$ cat config.mk
export PLATFORM = asap7
export DESIGN_NAME = fetch_stage_flat
export DESIGN_NICKNAME = d
export VERILOG_FILES = /design/src/rtl/fetch_stage_pkg.sv /design/src/rtl/fetch_stage_if.sv /design/src/rtl/fetch_stage_if_id_reg.sv /design/src/rtl/fetch_stage.sv /design/src/flat_wrapper.sv
export SDC_FILE = /design/constraint.sdc
export NUM_CORES = 1
export LEC_CHECK = 0
export BUFFER_PORTS_ARGS = -buffer_cell BUFx2_ASAP7_75t_R
export CORE_UTILIZATION = 45
export CORNER = TC
export CTS_BUF_LIST = BUFx4_ASAP7_75t_R
export DETAILED_ROUTE_END_ITERATION = 12
export PLACE_DENSITY = 0.72
export SLEW_MARGIN = 15
export SYNTH_ARGS = -nofsm -noshare
export SYNTH_HDL_FRONTEND = slang
export SYNTH_SLANG_ARGS = --single-unit
$ cat constraint.sdc
# times in ps, capacitances in fF
create_clock -name clk -period 679 [get_ports clk]
set_input_delay 0 -clock clk [delete_from_list [all_inputs] [get_ports clk]]
set_output_delay 0 -clock clk [all_outputs]
set_load 1 [all_outputs]
$ cat src/rtl/fetch_stage_pkg.sv
// Shared fetch-stage definitions: instruction width, reset/NOP constants,
// memory size and the control encodings used between the stage and IF/ID.
package fetch_stage_pkg;

  localparam int          INST_W         = 32;
  localparam logic [31:0] DEF_NOP_INST   = 32'h0000_0000;
  localparam logic [31:0] DEF_RESET_PC   = 32'h0000_0000;
  localparam int          DEF_IMEM_BYTES = 100;

  // What the stage does on the coming edge, listed in priority order
  typedef enum logic [2:0] {
    FETCH_REDIRECT,
    FETCH_HALTED,
    FETCH_OVERRUN,
    FETCH_STALL,
    FETCH_NORMAL
  } fetch_op_e;

  typedef enum logic [1:0] {
    IFID_HOLD,
    IFID_LOAD,
    IFID_BUBBLE
  } ifid_ctrl_e;

  function automatic logic pc_in_range(input logic [31:0] pc, input int imem_bytes);
    return pc <= 32'(imem_bytes - 4);
  endfunction

endpackage

$ cat src/rtl/fetch_stage_if.sv
// Fetch-stage bus: instruction memory port, hazard/redirect inputs and the
// IF/ID outputs consumed by decode.
interface fetch_stage_if;
  import fetch_stage_pkg::*;

  logic [31:0]       imem_addr;
  logic [INST_W-1:0] imem_inst;
  logic              stall;
  logic              redirect_valid;
  logic [31:0]       redirect_pc;
  logic [INST_W-1:0] if_id_inst;
  logic [31:0]       if_id_pc4;
  logic              if_id_valid;
  logic              fetch_halt;
  logic [31:0]       fetch_count;

  modport master (
    output imem_addr,
    input  imem_inst,
    input  stall,
    input  redirect_valid,
    input  redirect_pc,
    output if_id_inst,
    output if_id_pc4,
    output if_id_valid,
    output fetch_halt,
    output fetch_count
  );

  modport slave (
    input  imem_addr,
    output imem_inst,
    output stall,
    output redirect_valid,
    output redirect_pc,
    input  if_id_inst,
    input  if_id_pc4,
    input  if_id_valid,
    input  fetch_halt,
    input  fetch_count
  );

endinterface

$ cat src/rtl/fetch_stage_if_id_reg.sv
// IF/ID pipeline register: loads a fetched word, holds it, or replaces it
// with a bubble. A bubble keeps the previous pc4.
module if_id_reg
  import fetch_stage_pkg::*;
#(
  parameter logic [31:0] NOP_INST = DEF_NOP_INST
) (
  input  logic              clk,
  input  logic              rst,
  input  ifid_ctrl_e        ctrl,
  input  logic [INST_W-1:0] inst_d,
  input  logic [31:0]       pc4_d,
  output logic [INST_W-1:0] inst_q,
  output logic [31:0]       pc4_q,
  output logic              valid_q
);

  always_ff @(posedge clk or posedge rst) begin
    if (rst) begin
      inst_q  <= NOP_INST;
      pc4_q   <= 32'h0;
      valid_q <= 1'b0;
    end else begin
      case (ctrl)
        IFID_LOAD: begin
          inst_q  <= inst_d;
          pc4_q   <= pc4_d;
          valid_q <= 1'b1;
        end
        IFID_BUBBLE: begin
          inst_q  <= NOP_INST;
          valid_q <= 1'b0;
        end
        default: ;
      endcase
    end
  end

endmodule

$ cat src/rtl/fetch_stage.sv
// Instruction-fetch stage: PC register, next-PC selection, end-of-memory
// halt and fetched-instruction counter, feeding the IF/ID register.
module fetch_stage
  import fetch_stage_pkg::*;
#(
  parameter logic [31:0] RESET_PC   = DEF_RESET_PC,
  parameter int          IMEM_BYTES = DEF_IMEM_BYTES,
  parameter logic [31:0] NOP_INST   = DEF_NOP_INST
) (
  input logic           clk,
  input logic           rst,
  fetch_stage_if.master bus
);

  logic [31:0] pc;
  logic [31:0] pc_next;
  logic [31:0] pc_plus4;
  logic [31:0] redirect_target;
  logic        halt_q;
  logic        halt_next;
  logic [31:0] count_q;
  logic [31:0] count_next;
  fetch_op_e   op;
  ifid_ctrl_e  ifid_ctrl;

  assign pc_plus4        = pc + 32'd4;
  assign redirect_target = bus.redirect_pc & ~32'h3;

  // Redirect outranks everything, including a sticky halt and a stall
  always_comb begin
    op = FETCH_NORMAL;
    if (bus.redirect_valid) begin
      op = FETCH_REDIRECT;
    end else if (halt_q) begin
      op = FETCH_HALTED;
    end else if (!pc_in_range(pc, IMEM_BYTES)) begin
      op = FETCH_OVERRUN;
    end else if (bus.stall) begin
      op = FETCH_STALL;
    end
  end

  always_comb begin
    pc_next    = pc;
    halt_next  = halt_q;
    count_next = count_q;
    ifid_ctrl  = IFID_HOLD;
    case (op)
      FETCH_REDIRECT: begin
        pc_next   = redirect_target;
        halt_next = 1'b0;
        ifid_ctrl = IFID_BUBBLE;
      end
      FETCH_OVERRUN: begin
        halt_next = 1'b1;
        ifid_ctrl = IFID_BUBBLE;
      end
      FETCH_NORMAL: begin
        pc_next    = pc_plus4;
        count_next = count_q + 32'd1;
        ifid_ctrl  = IFID_LOAD;
      end
      default: ;
    endcase
  end

  always_ff @(posedge clk or posedge rst) begin
    if (rst) begin
      pc      <= RESET_PC;
      halt_q  <= 1'b0;
      count_q <= 32'h0;
    end else begin
      pc      <= pc_next;
      halt_q  <= halt_next;
      count_q <= count_next;
    end
  end

  if_id_reg #(
    .NOP_INST (NOP_INST)
  ) u_if_id_reg (
    .clk     (clk),
    .rst     (rst),
    .ctrl    (ifid_ctrl),
    .inst_d  (bus.imem_inst),
    .pc4_d   (pc_plus4),
    .inst_q  (bus.if_id_inst),
    .pc4_q   (bus.if_id_pc4),
    .valid_q (bus.if_id_valid)
  );

  assign bus.imem_addr   = pc;
  assign bus.fetch_halt  = halt_q;
  assign bus.fetch_count = count_q;

endmodule

$ cat src/flat_wrapper.sv
// flat-port wrapper written by rule: the top's interface ports become plain ports
module fetch_stage_flat import fetch_stage_pkg::*;
#(
  parameter logic [31:0] RESET_PC   = DEF_RESET_PC,
  parameter int          IMEM_BYTES = DEF_IMEM_BYTES,
  parameter logic [31:0] NOP_INST   = DEF_NOP_INST
)
  (clk, rst, bus_imem_addr, bus_imem_inst, bus_stall, bus_redirect_valid, bus_redirect_pc, bus_if_id_inst, bus_if_id_pc4, bus_if_id_valid, bus_fetch_halt, bus_fetch_count);
  fetch_stage_if bus_i ();
  input logic clk;
  input logic rst;
  output wire logic [$bits(bus_i.imem_addr)-1:0] bus_imem_addr;
  input wire logic [$bits(bus_i.imem_inst)-1:0] bus_imem_inst;
  input wire logic [$bits(bus_i.stall)-1:0] bus_stall;
  input wire logic [$bits(bus_i.redirect_valid)-1:0] bus_redirect_valid;
  input wire logic [$bits(bus_i.redirect_pc)-1:0] bus_redirect_pc;
  output wire logic [$bits(bus_i.if_id_inst)-1:0] bus_if_id_inst;
  output wire logic [$bits(bus_i.if_id_pc4)-1:0] bus_if_id_pc4;
  output wire logic [$bits(bus_i.if_id_valid)-1:0] bus_if_id_valid;
  output wire logic [$bits(bus_i.fetch_halt)-1:0] bus_fetch_halt;
  output wire logic [$bits(bus_i.fetch_count)-1:0] bus_fetch_count;
  assign bus_imem_addr = bus_i.imem_addr;
  assign bus_i.imem_inst = bus_imem_inst;
  assign bus_i.stall = bus_stall;
  assign bus_i.redirect_valid = bus_redirect_valid;
  assign bus_i.redirect_pc = bus_redirect_pc;
  assign bus_if_id_inst = bus_i.if_id_inst;
  assign bus_if_id_pc4 = bus_i.if_id_pc4;
  assign bus_if_id_valid = bus_i.if_id_valid;
  assign bus_fetch_halt = bus_i.fetch_halt;
  assign bus_fetch_count = bus_i.fetch_count;
  fetch_stage #(.RESET_PC(RESET_PC), .IMEM_BYTES(IMEM_BYTES), .NOP_INST(NOP_INST)) u_core (.clk(clk), .rst(rst), .bus(bus_i));
endmodule
==> results of run 1 <==
==> layout make-up <==
type	instances	area share, %
Sequential cell	126	38.2
Tap cell	100	2.33
Inverter	130	4.58
Tie cell	130	4.55
Multi-Input combinational cell	260	22.1
Clock inverter	15	2.38
Clock buffer	17	1.39
Timing Repair Buffer	419	24.5
==> cells by family after synthesis <==
group / after synthesis / synth area share [%]
xor gates and xnor gates: 30 / 5.93
and+or+nand+nor: 149 / 16.9
buffers and inverters: 157 / 9.50
AOI/OAI and AO/OA: 81 / 10.2
other: 2 / 0.105
DFF: 126 / 57.3
==> per-stage QoR <==
step           setup slack [ps]  std cells  cell area [µm²]  power (W)
2_1_floorplan               340        673             89.0   0.000197
3_3_place_gp                301        940              104   0.000213
3_5_place_dp                301        940              104   0.000213
4_1_cts                     282       1167              123   0.000393
5_1_grt                     267       1197              125   0.000408
6_report                    280       1197              125   0.000394
==> layer usage <==
layer  part of all wire, %  GRT usage, %  up-vias
M5                     4.0          3.18        0
M3                      52          21.6      523
M6                       0             0        0
M4                      12          4.81      124
M1                       -             -     2697
M7                       0             0        -
M2                      33          21.7     3881
==> final timing paths <==
| path | startpoint | endpoint | slack [ps] | cells past startpoint |
|---|---|---|---|---|
| min in group clk | bus_redirect_pc[24] | u_core.bus.imem_addr[24] | 4 | 6 |
| worst max register to register | u_core.bus.imem_addr[2] | u_core.u_if_id_reg.inst_q[22] | 280 | 7 |
| worst max-delay path | u_core.bus.imem_addr[2] | u_core.u_if_id_reg.inst_q[22] | 280 | 7 |
| max in group asynchronous | rst | u_core.u_if_id_reg.pc4_q[17] | 492 | 5 |
| worst min register to register | u_core.bus.fetch_count[26] | u_core.bus.fetch_count[26] | 64 | 1 |
| worst min-delay path | rst | u_core.u_if_id_reg.inst_q[30] | -3 | 4 |
==> registers in the layout, indices dropped and copies added, names as in the netlist <==
register / count
u_core.bus.fetch_halt: 1
u_core.bus.imem_addr: 30
u_core.u_if_id_reg.inst_q: 32
u_core.bus.fetch_count: 32
u_core.u_if_id_reg.pc4_q: 30
u_core.u_if_id_reg.valid_q: 1
==> placed cells by master (no fill, tap or decap), types with 2 or more instances in the layout <==
cell and n:
BUFx2_ASAP7_75t_R 416, INVx1_ASAP7_75t_R 128, DFFASRHQNx1_ASAP7_75t_R 126, TIEHIx1_ASAP7_75t_R 126
AND2x2_ASAP7_75t_R 62, AO32x1_ASAP7_75t_R 34, AO21x1_ASAP7_75t_R 32, OR4x1_ASAP7_75t_R 20
XNOR2x2_ASAP7_75t_R 20, BUFx4_ASAP7_75t_R 17, OR3x1_ASAP7_75t_R 16, AND4x1_ASAP7_75t_R 12
AND3x1_ASAP7_75t_R 12, XNOR2x1_ASAP7_75t_R 9, NOR2x1_ASAP7_75t_R 6, NAND2x1_ASAP7_75t_R 5
AOI21x1_ASAP7_75t_R 4, OA21x2_ASAP7_75t_R 4, TIELOx1_ASAP7_75t_R 4, INVx4_ASAP7_75t_R 4
OR5x1_ASAP7_75t_R 3, NOR3x1_ASAP7_75t_R 3, OAI21x1_ASAP7_75t_R 3, INVx6_ASAP7_75t_R 3
CKINVDCx5p33_ASAP7_75t_R 3, BUFx3_ASAP7_75t_R 3, OR2x2_ASAP7_75t_R 2, NAND3x1_ASAP7_75t_R 2
AND5x1_ASAP7_75t_R 2, AO221x1_ASAP7_75t_R 2, CKINVDCx6p67_ASAP7_75t_R 2, INVx8_ASAP7_75t_R 2
==> worst min-delay path: stages <==
cell and delay [ps]:
BUFx2_ASAP7_75t_R 15, BUFx2_ASAP7_75t_R 17, BUFx2_ASAP7_75t_R 19, INVx3_ASAP7_75t_R 69
==> power breakdown <==
| group | internal (W) | switching (W) | total, W |
|---|---|---|---|
| logic | 0.0000374 | 0.0000346 | 0.0000721 |
| clock network | 0.0000607 | 0.000105 | 0.000166 |
| registers | 0.000151 | 0.00000600 | 0.000157 |
| total | 0.000249 | 0.000146 | 0.000394 |
==> metrics.log, run 1 <==
INFO  metric post_route_antenna_net_violation_count = 0
INFO  metric overall_die_height = 15.6 µm
INFO  metric tritoncts.num_buffers = 17
INFO  metric gr_overflow_total = 0
INFO  metric detailroute.wirelength.m3 = 1100 µm
INFO  metric async_flop_share = 100%
INFO  metric port_bufs = 191
INFO  metric worst_ir_drop_vdd = 1.25 mV
INFO  metric antennaDiodeCount = 0
INFO  metric status = complete, but fails checks
INFO  metric place_congestion = 0.538
INFO  metric critPathRequiredTime = 738 ps
INFO  metric floorplan.rows = 50
INFO  metric yosysMostFrequentCell = INVx1_ASAP7_75t_R
INFO  metric viasPerCell = 6.04
INFO  metric synth.lib_cells_used.distinct = 35
INFO  metric post_cts_hold_buffer_count = 195
INFO  metric achievable-frequency = 2510 MHz
INFO  metric routedLengthm2 = 693 µm
INFO  metric hold_path.class = input port to asynchronous set/reset pin
INFO  metric grt_max_degree = 76
INFO  metric setup-violations-final = 0
INFO  metric crit_chain = AND3x2 -> OR3x2 -> AND4x1 -> BUFx3 -> AO22x2 -> AO32x1 -> BUFx2
INFO  metric design.die.area = 244 µm²
INFO  metric slew-limit-headroom = 22.3%
INFO  metric remaining_routing_drc_violations = 0
INFO  metric final_hold_slack = -3.12 ps
INFO  metric core_area = 183 µm²
INFO  metric gr-usage-all-layers = 10.5%
INFO  metric maximum_net_fanout_on_the_critical_path = 41
INFO  metric total_leakage_power = 92.5 nW
INFO  metric syn_area = 83.4 µm²
INFO  metric crit_path_end_kind = register
INFO  metric post_synthesis_cell_type_with_the_largest_combined_area = DFFASRHQNx1_ASAP7_75t_R
INFO  metric first_pass_iters = 4
INFO  metric vias_in_the_first_global_route = 6,719
INFO  metric io_pins = 198
INFO  metric grt_pass1_wl = 3310 µm
INFO  metric dr_wl_m4 = 245 µm
INFO  metric netlist_top_cells_area = DFFASRHQNx1_ASAP7_75t_R 57%, INVx1_ASAP7_75t_R 6.8%, AND2x2_ASAP7_75t_R 6.5%, AO32x1_ASAP7_75t_R 4.8%, XNOR2x2_ASAP7_75t_R 3.8%
INFO  metric critPathMaxStageDelay = 83 ps
INFO  metric final.period_utilization = 58.7%
INFO  metric skew = 8.67 ps
INFO  metric finalNetCount = 1,152
INFO  metric synth-seq-cells = 126
INFO  metric violations_in_the_final_reports = hold timing
INFO  metric syn-mean-instance-area = 0.153 µm²
INFO  metric worst_skew_pair.late_latency = 79 ps
INFO  metric setup_total_negative_slack = 0 ps
INFO  metric crit_buf_inv = 2
INFO  metric floorplan.die.width = 15.6 µm
INFO  metric final_layout_size_suffix_gt1_share = 50.0%
INFO  metric synth_commonest_cells = 129 x INVx1_ASAP7_75t_R, 126 x DFFASRHQNx1_ASAP7_75t_R, 62 x AND2x2_ASAP7_75t_R
INFO  metric ctsRootBufferMaster = BUFx4_ASAP7_75t_R
INFO  metric kind_of_critical_path = register to register
INFO  metric postSynthCellCount = 545
INFO  metric multiInputGateArea = 27.6 µm²
INFO  metric post-route-util = 68.3%
INFO  metric cp_slowest_cell = DFFASRHQNx1_ASAP7_75t_R
INFO  metric yosys_most_used_dff = DFFASRHQNx1_ASAP7_75t_R
INFO  metric final.fill_count = 892
INFO  metric powerDensity = 3160 nW/µm²
INFO  metric worst_path_dominant_cell_family = compound AO/OA/AOI/OAI gates
INFO  metric tritoncts_clock_tree = built
INFO  metric htree_num_levels = 4
INFO  metric cts_setup_buffers = 0
INFO  metric starting_density_of_the_core = 45.6%
INFO  metric num_vias = 7,225
INFO  metric regArea = 47.8 µm²
INFO  metric timing.final.hold_violations = 9
INFO  metric drv_cap = 0
INFO  metric tightest_slew = 249 ps
INFO  metric clock_path_buffers = 2
INFO  metric seq_area_frac_synth = 57.3%
INFO  metric dr.first_iter.drc_count = 162
INFO  metric share_of_the_synthesized_area_in_the_top_cell_type = 57.3%
INFO  metric routedWlPerCell = 1.78 µm
INFO  metric hpwlAfterDp = 1280 µm
INFO  metric ctsResizeCount = 0
INFO  metric fin_crit = 399 ps
INFO  metric worst_ep_arrival_time = 458 ps
INFO  metric finalWirelength = 2130 µm
INFO  metric clkSlewWorstSetupHoldPaths = 27 ps
INFO  metric cts_sink_count = 126
INFO  metric grt_setup_unrepaired = false
INFO  metric critical_path.startpoint_type = register
INFO  metric yosysWarnings = 1
INFO  metric layout_area_growth_over_synthesis = 49.9%
INFO  metric finalMaxSlewViolations = 0
Power figures use the tool's default switching activity.
==> run 2, diff against run 1 <==
--- a/config.mk
+++ b/config.mk
@@ -5,12 +5,13 @@
 export SDC_FILE = /design/constraint.sdc
 export NUM_CORES = 1
 export LEC_CHECK = 0
+export ABC_AREA = 1
 export BUFFER_PORTS_ARGS = -buffer_cell BUFx2_ASAP7_75t_R
 export CORE_UTILIZATION = 45
 export CORNER = TC
 export CTS_BUF_LIST = BUFx4_ASAP7_75t_R
 export DETAILED_ROUTE_END_ITERATION = 12
-export PLACE_DENSITY = 0.72
+export PLACE_DENSITY = 0.71
 export SLEW_MARGIN = 15
 export SYNTH_ARGS = -nofsm -noshare
 export SYNTH_HDL_FRONTEND = slang
==> constraint.sdc (replaced) <==
# times in ps, capacitances in fF
create_clock -name clk -period 380 [get_ports clk]
set_input_delay 0 -clock clk [delete_from_list [all_inputs] [get_ports clk]]
set_output_delay 0 -clock clk [all_outputs]
set_load 1 [all_outputs]
==> run 2 against run 1 <==
The run now ends clean. Clock skew down 2.1 ps. Die area increased by 13%. Sequential cell count unchanged. Sequential share of layout area shrank 3.8 points. Via count grew 8.3%. Critical path type unchanged.
==> metrics.log, run 2 <==
INFO  metric cts_sink_count = 126
INFO  metric netSwitchingPower = 0.000256 W
INFO  metric reg2reg_from = u_core.bus.imem_addr[25]
INFO  metric clockPowerShare = 35.1%
INFO  metric sw_frac_of_total = 34.9%
INFO  metric yosysWarnings = 1
INFO  metric first_pass_iters = 4
INFO  metric floorplan.rows = 53
INFO  metric vias_in_the_first_global_route = 7,367
INFO  metric io_pins = 198
INFO  metric final_layout_size_suffix_gt1_share = 45.3%
INFO  metric core_area = 208 µm²
INFO  metric hold_path.class = input port to asynchronous set/reset pin
INFO  metric port_bufs = 191
INFO  metric worstRegToRegCells = 11
INFO  metric clock_path_buffers = 2
INFO  metric post-route-cell-area = 139 µm²
INFO  metric clkSlewWorstSetupHoldPaths = 24 ps
INFO  metric kind_of_critical_path = register to register
INFO  metric crit_chain = NAND2x2 -> NOR2x2 -> NAND2x1 -> NOR2x1 -> NAND3x2 -> NOR2x2 -> BUFx10 -> NAND2x1 -> BUFx2 -> OAI21x1 -> BUFx2
INFO  metric fin_crit = 360 ps
INFO  metric routedWlPerCell = 1.66 µm
INFO  metric grt_use_m3 = 20.3%
INFO  metric place_congestion = 0.529
INFO  metric timing.rr.end = u_core.u_if_id_reg.inst_q[23]
INFO  metric grt_pass1_wl = 3550 µm
INFO  metric drv_cap = 0
INFO  metric grt_max_degree = 63
INFO  metric finalNetCount = 1,311
INFO  metric final.period_utilization = 94.8%
INFO  metric most-common-layout-cells = 442 x BUFx2_ASAP7_75t_R, 131 x INVx1_ASAP7_75t_R, 126 x DFFASRHQNx1_ASAP7_75t_R, 126 x TIEHIx1_ASAP7_75t_R, 96 x NOR2x1_ASAP7_75t_R
INFO  metric cp_slowest_cell = DFFASRHQNx1_ASAP7_75t_R
INFO  metric finalWirelength = 2260 µm
INFO  metric maximum_net_fanout_on_the_critical_path = 43
INFO  metric post_synthesis_cell_type_with_the_largest_combined_area = DFFASRHQNx1_ASAP7_75t_R
INFO  metric combinationalPowerShare = 21.3%
INFO  metric groute.layer.m2.usage = 21.3%
INFO  metric critPathMaxStageDelay = 80 ps
INFO  metric layout_area_growth_over_synthesis = 45.1%
INFO  metric viasPerCell = 5.75
INFO  metric antennaDiodeCount = 0
INFO  metric timing.final.hold_violations = 0
INFO  metric yosysMostFrequentCell = INVx1_ASAP7_75t_R
INFO  metric sequentialPowerShare = 43.6%
INFO  metric overall_die_height = 16.6 µm
INFO  metric design_power_total = 0.000732 W
INFO  metric crit_buf_inv = 3
INFO  metric finalMaxSlewViolations = 0
INFO  metric setup_slack_of_the_worst_register_to_register_path = 20 ps
INFO  metric internal_power = 0.000477 W
INFO  metric post-route-util = 66.8%
INFO  metric synth_commonest_cells = 132 x INVx1_ASAP7_75t_R, 126 x DFFASRHQNx1_ASAP7_75t_R, 96 x NOR2x1_ASAP7_75t_R
INFO  metric tightest_slew = 190 ps
INFO  metric skew = 6.57 ps
INFO  metric status = completed
INFO  metric remaining_routing_drc_violations = 0
INFO  metric worst_ep_arrival_time = 429 ps
INFO  metric regArea = 47.8 µm²
INFO  metric yosys_most_used_dff = DFFASRHQNx1_ASAP7_75t_R
INFO  metric crit_path_end_kind = register
INFO  metric num_vias = 7,823
INFO  metric worst_path_dominant_cell_family = simple AND/OR/NAND/NOR gates
INFO  metric hpwlAfterDp = 1490 µm
INFO  metric gr_overflow_total = 0
INFO  metric share_of_the_synthesized_area_in_the_top_cell_type = 49.9%
INFO  metric floorplan.die.width = 16.6 µm
INFO  metric final.fill_count = 1,102
INFO  metric critical_path.startpoint_type = register
INFO  metric top_usage_layer = M2
INFO  metric setup_total_negative_slack = 0 ps
INFO  metric total_leakage_power = 106 nW
INFO  metric netlist_top_cells_area = DFFASRHQNx1_ASAP7_75t_R 50%, NOR2x1_ASAP7_75t_R 8.8%, INVx1_ASAP7_75t_R 6.0%, OAI21x1_ASAP7_75t_R 5.8%, NAND2x1_ASAP7_75t_R 5.6%
INFO  metric final_common_cell = BUFx2_ASAP7_75t_R
INFO  metric use_m4 = 3.70%
INFO  metric syn_area = 95.8 µm²
INFO  metric design.die.area = 275 µm²
INFO  metric syn-mean-instance-area = 0.145 µm²
INFO  metric ctsRootBufferMaster = BUFx4_ASAP7_75t_R
INFO  metric synth.lib_cells_used.distinct = 31
INFO  metric starting_density_of_the_core = 46.1%
INFO  metric post_route_antenna_net_violation_count = 0
INFO  metric critPathRequiredTime = 449 ps
INFO  metric seq_area_frac_synth = 49.9%
INFO  metric placed_cell_area = 117 µm²
INFO  metric tritoncts.num_buffers = 17
INFO  metric htree_num_levels = 4
INFO  metric postSynthCellCount = 659
INFO  metric setup-violations-final = 0
INFO  metric worst_ir_drop_vdd = 1.76 mV
INFO  metric tritoncts_clock_tree = built
INFO  metric synth-seq-cells = 126
INFO  metric achievable-frequency = 2780 MHz
INFO  metric async_flop_share = 100%
INFO  metric powerDensity = 5270 nW/µm²
INFO  metric dr.first_iter.drc_count = 91
INFO  metric slew-limit-headroom = 40.6%
INFO  metric worst_skew_pair.late_latency = 75 ps
INFO  metric gr-usage-all-layers = 9.83%
INFO  metric grt_setup_unrepaired = false
INFO  metric multiInputGateArea = 39.2 µm²
[run 2: power groups by stage]
stage                      logic, W  registers (W)  clock network (W)
after CTS                  0.000145       0.000320           0.000261
after global placement     0.000112       0.000329                  0
after global routing       0.000165       0.000320           0.000273
after floorplan           0.0000787       0.000328                  0
after detailed placement   0.000114       0.000329                  0
final                      0.000156       0.000319           0.000257
[run 2: repair_timing]
item / 4_1_cts / 5_1_grt
gates resized for setup: 0 / 2
hold buffers: 222 / 29
endpoints found under the setup margin: 0 / 7
setup buffers: 0 / 10
endpoints found under the hold margin: 122 / 85
[run 2: worst max path at each step]
stage	from	end	cells past startpoint
2_1_floorplan	rst	u_core.bus.fetch_count[0]	1
3_3_place_gp	u_core.bus.imem_addr[28]	u_core.u_if_id_reg.inst_q[23]	9
3_5_place_dp	u_core.bus.imem_addr[16]	u_core.u_if_id_reg.inst_q[20]	9
4_1_cts	u_core.bus.imem_addr[16]	u_core.u_if_id_reg.inst_q[14]	11
5_1_grt	u_core.bus.imem_addr[15]	u_core.u_if_id_reg.inst_q[27]	11
6_report	u_core.bus.imem_addr[25]	u_core.u_if_id_reg.inst_q[23]	11
[run 2: layout make-up]
cell class / instances / area share (%)
flip-flops and latches: 126 / 34.4
multi-input cells: 369 / 28.2
repair buffers: 460 / 24.5
inverters: 139 / 4.50
tie cells: 130 / 4.09
well taps: 106 / 2.23
clock buffers: 17 / 1.25
clock inverters: 14 / 0.840
[run 2: worst register-to-register path, stage by stage (launching register included)]
cell	delay (ps)
DFFASRHQNx1_ASAP7_75t_R	80
NAND2x2_ASAP7_75t_R	25
NOR2x2_ASAP7_75t_R	17
NAND2x1_ASAP7_75t_R	14
NOR2x1_ASAP7_75t_R	18
NAND3x2_ASAP7_75t_R	28
NOR2x2_ASAP7_75t_R	30
BUFx10_ASAP7_75t_R	43
NAND2x1_ASAP7_75t_R	43
BUFx2_ASAP7_75t_R	24
OAI21x1_ASAP7_75t_R	11
BUFx2_ASAP7_75t_R	22
[run 2: per-layer routing]
layer	part of all wire, %	wire length, µm
M2	36	809
M3	50	1140
M5	3.5	79
M4	10	232
M6	0	0
M7	0	0
[run 2: kinds of logic (layout without fill, tap and decap cells)]
logic type,Yosys count,count (layout),share of synthesized area (%)
and+or+nand+nor,243,243,25.5
xor gates and xnor gates,28,28,4.69
AOI/OAI and AO/OA,98,98,10.7
buffers and inverters,162,630,9.12
other,2,130,0.0914
DFF,126,126,49.9
[run 2: metrics by stage]
stage | hold slack [ps] | instances | setup slack (ps)
floorplan | 5.68 | 787 | 41.1
global placement | 23.6 | 1069 | 63.8
detailed placement | 23.8 | 1069 | 61.2
CTS | -32.9 | 1322 | 23.1
global route | 3.57 | 1361 | 4.17
finish | 0.685 | 1361 | 19.7
==> run 3, diff against run 2 <==
--- a/config.mk
+++ b/config.mk
@@ -5,13 +5,12 @@
 export SDC_FILE = /design/constraint.sdc
 export NUM_CORES = 1
 export LEC_CHECK = 0
-export ABC_AREA = 1
 export BUFFER_PORTS_ARGS = -buffer_cell BUFx2_ASAP7_75t_R
 export CORE_UTILIZATION = 45
 export CORNER = TC
 export CTS_BUF_LIST = BUFx4_ASAP7_75t_R
 export DETAILED_ROUTE_END_ITERATION = 12
-export PLACE_DENSITY = 0.71
+export PLACE_DENSITY = 0.8
 export SLEW_MARGIN = 15
 export SYNTH_ARGS = -nofsm -noshare
 export SYNTH_HDL_FRONTEND = slang
==> run 3 against run 2 <==
Clock power is 4% lower. Via count shrank 6.5%. Maximum frequency shrank 0.65%. Worst setup slack got worse by 2.4 ps. Clock skew shrank 0.98 ps. Wire length shrank 2.3%. Sequential share of layout area up 4.3 points.
==> metrics.log, run 3 (synthesized netlist as in run 1, its figures left out) <==
INFO  metric status = completed
INFO  metric netSwitchingPower = 0.000214 W
INFO  metric place_congestion = 0.549
INFO  metric clockPowerShare = 37.3%
INFO  metric vias_in_the_first_global_route = 7,038
INFO  metric viasPerCell = 6.09
INFO  metric critPathRequiredTime = 436 ps
INFO  metric core_area = 183 µm²
INFO  metric setup_slack_of_the_worst_register_to_register_path = 17 ps
INFO  metric combinationalPowerShare = 20.2%
INFO  metric post_route_antenna_net_violation_count = 0
INFO  metric total_leakage_power = 92.3 nW
INFO  metric clkSlewWorstSetupHoldPaths = 23 ps
INFO  metric critical_path.startpoint_type = register
INFO  metric setup-violations-final = 0
INFO  metric grt_max_degree = 78
INFO  metric detailroute.wirelength.m3 = 1140 µm
INFO  metric drv_cap = 0
INFO  metric setup_total_negative_slack = 0 ps
INFO  metric worst_skew_pair.late_latency = 74 ps
INFO  metric dr.first_iter.drc_count = 135
INFO  metric antennaDiodeCount = 0
INFO  metric worst_ep_arrival_time = 418 ps
INFO  metric final.period_utilization = 95.4%
INFO  metric finalNetCount = 1,156
INFO  metric port_bufs = 191
INFO  metric dr_wl_m4 = 281 µm
INFO  metric gr_overflow_total = 0
INFO  metric hold_path.class = input port to register
INFO  metric io_pins = 198
INFO  metric final_common_cell = BUFx2_ASAP7_75t_R
INFO  metric finalMaxSlewViolations = 0
INFO  metric starting_density_of_the_core = 45.6%
INFO  metric gr-usage-all-layers = 10.8%
INFO  metric powerDensity = 5320 nW/µm²
INFO  metric grt_setup_unrepaired = false
INFO  metric fin_crit = 363 ps
INFO  metric maximum_net_fanout_on_the_critical_path = 33
INFO  metric routedWlPerCell = 1.84 µm
INFO  metric overall_die_height = 15.6 µm
INFO  metric grt_pass1_wl = 3390 µm
INFO  metric sw_frac_of_total = 32.5%
INFO  metric post-route-util = 67.6%
INFO  metric ctsResizeCount = 0
INFO  metric cts_sink_count = 126
INFO  metric kind_of_critical_path = register to register
INFO  metric routedLengthm2 = 667 µm
INFO  metric design.die.area = 244 µm²
INFO  metric tightest_slew = 216 ps
INFO  metric layout_area_growth_over_synthesis = 48.3%
INFO  metric internal_power = 0.000444 W
INFO  metric timing.final.hold_violations = 0
INFO  metric floorplan.die.width = 15.6 µm
INFO  metric placement.setup.worst_slack = 38.6 ps
INFO  metric worst_path_dominant_cell_family = simple AND/OR/NAND/NOR gates
INFO  metric crit_path_end_kind = register
INFO  metric crit_buf_inv = 1
INFO  metric first_pass_iters = 5
INFO  metric slew-limit-headroom = 32.6%
INFO  metric post_layout_nonfiller_instances = 1,200
INFO  metric critical-path-top-cell-by-count = AND4x1_ASAP7_75t_R
INFO  metric crit_chain = AND4x1 -> AND3x1 -> AND4x1 -> AO22x2 -> AO32x1 -> BUFx2
INFO  metric num_vias = 7,313
INFO  metric ctsRootBufferMaster = BUFx4_ASAP7_75t_R
INFO  metric worst_slack = 17.4 ps
INFO  metric skew = 5.59 ps
INFO  metric most-common-layout-cells = 415 x BUFx2_ASAP7_75t_R, 128 x INVx1_ASAP7_75t_R, 126 x DFFASRHQNx1_ASAP7_75t_R, 126 x TIEHIx1_ASAP7_75t_R, 62 x AND2x2_ASAP7_75t_R
INFO  metric placed_cells_incl_taps = 945
INFO  metric cts_setup_buffers = 0
INFO  metric critPathMaxStageDelay = 70 ps
INFO  metric clock_path_buffers = 2
INFO  metric sequentialPowerShare = 42.5%
INFO  metric worst_ir_drop_vdd = 2.10 mV
INFO  metric tritoncts.num_buffers = 17
INFO  metric tritoncts_clock_tree = built
INFO  metric cp_slowest_cell = AO22x2_ASAP7_75t_R
INFO  metric final_hold_slack = 2.53 ps
INFO  metric hpwlAfterDp = 1330 µm
INFO  metric achievable-frequency = 2760 MHz
INFO  metric finalWirelength = 2210 µm
INFO  metric floorplan.rows = 50
INFO  metric final_layout_size_suffix_gt1_share = 50.1%
INFO  metric remaining_routing_drc_violations = 0
INFO  metric htree_num_levels = 4
run 3: cell types whose count changed in the layout (fill, tap and decap cells not counted), moves of 27 or more:
cell / delta
AO32x1_ASAP7_75t_R: +34
NAND2x1_ASAP7_75t_R: -56
NOR2x1_ASAP7_75t_R: -90
BUFx2_ASAP7_75t_R: -27
OAI21x1_ASAP7_75t_R: -45
XOR2x2_ASAP7_75t_R: -27
AND2x2_ASAP7_75t_R: +46
run 3: area by class of cell:
| class | count | area (µm²) |
|---|---|---|
| clock buffers | 21 | 2.14 |
| fillers | 896 | 59.4 |
| flip-flops and latches | 126 | 47.8 |
| repair buffers | 423 | 31.1 |
| clock inverters | 10 | 0.642 |
| multi-input cells | 260 | 27.6 |
| tie cells | 130 | 5.69 |
| inverters | 130 | 5.73 |
| well taps | 100 | 2.92 |
run 3: power groups by stage:
| stage | Sequential (W) | Combinational [W] | Clock (W) |
|---|---|---|---|
| floorplan | 0.000286 | 0.0000650 | 0 |
| global placement | 0.000286 | 0.0000953 | 0 |
| detailed placement | 0.000287 | 0.0000956 | 0 |
| CTS | 0.000279 | 0.000124 | 0.000248 |
| global route | 0.000280 | 0.000140 | 0.000261 |
| finish | 0.000279 | 0.000133 | 0.000246 |
run 3: what timing repair did:
action / in CTS / in global routing
hold endpoints to repair: 112 / 28
setup endpoints to repair: 0 / 0
hold buffers: 196 / 28
run 3: path summary, 6_finish.rpt:
kind / from / depth (start not counted) / endpoint
min in group asynchronous: rst / 6 / u_core.u_if_id_reg.pc4_q[3]
worst max-delay path: u_core.bus.imem_addr[28] / 6 / u_core.u_if_id_reg.inst_q[9]
worst min-delay path: bus_stall / 5 / u_core.bus.fetch_count[26]
max in group asynchronous: rst / 6 / u_core.u_if_id_reg.pc4_q[10]
worst max register to register: u_core.bus.imem_addr[28] / 6 / u_core.u_if_id_reg.inst_q[9]
worst min register to register: u_core.bus.fetch_count[26] / 1 / u_core.bus.fetch_count[26]
run 3: through the flow:
step                      cell area, µm²  total power [W]
after floorplan                     89.0         0.000351
after global placement               104         0.000382
after detailed placement             104         0.000382
after CTS                            122         0.000651
after global routing                 124         0.000680
final                                124         0.000658
run 3: per-layer routing:
layer  track usage (%)  vias up  part of all wire (%)
M7                   0        -                     0
M6                   0        0                     0
M5                3.85        0                   5.2
M4                4.91      142                    13
M3                23.2      643                    52
M2                21.1     3825                    30
M1                   -     2703                     -
run 3: tightest hold or removal path, stage by stage:
cell	delay, ps
BUFx2_ASAP7_75t_R	18
OR3x1_ASAP7_75t_R	19
OR3x1_ASAP7_75t_R	23
OR3x1_ASAP7_75t_R	20
AOI21x1_ASAP7_75t_R	9
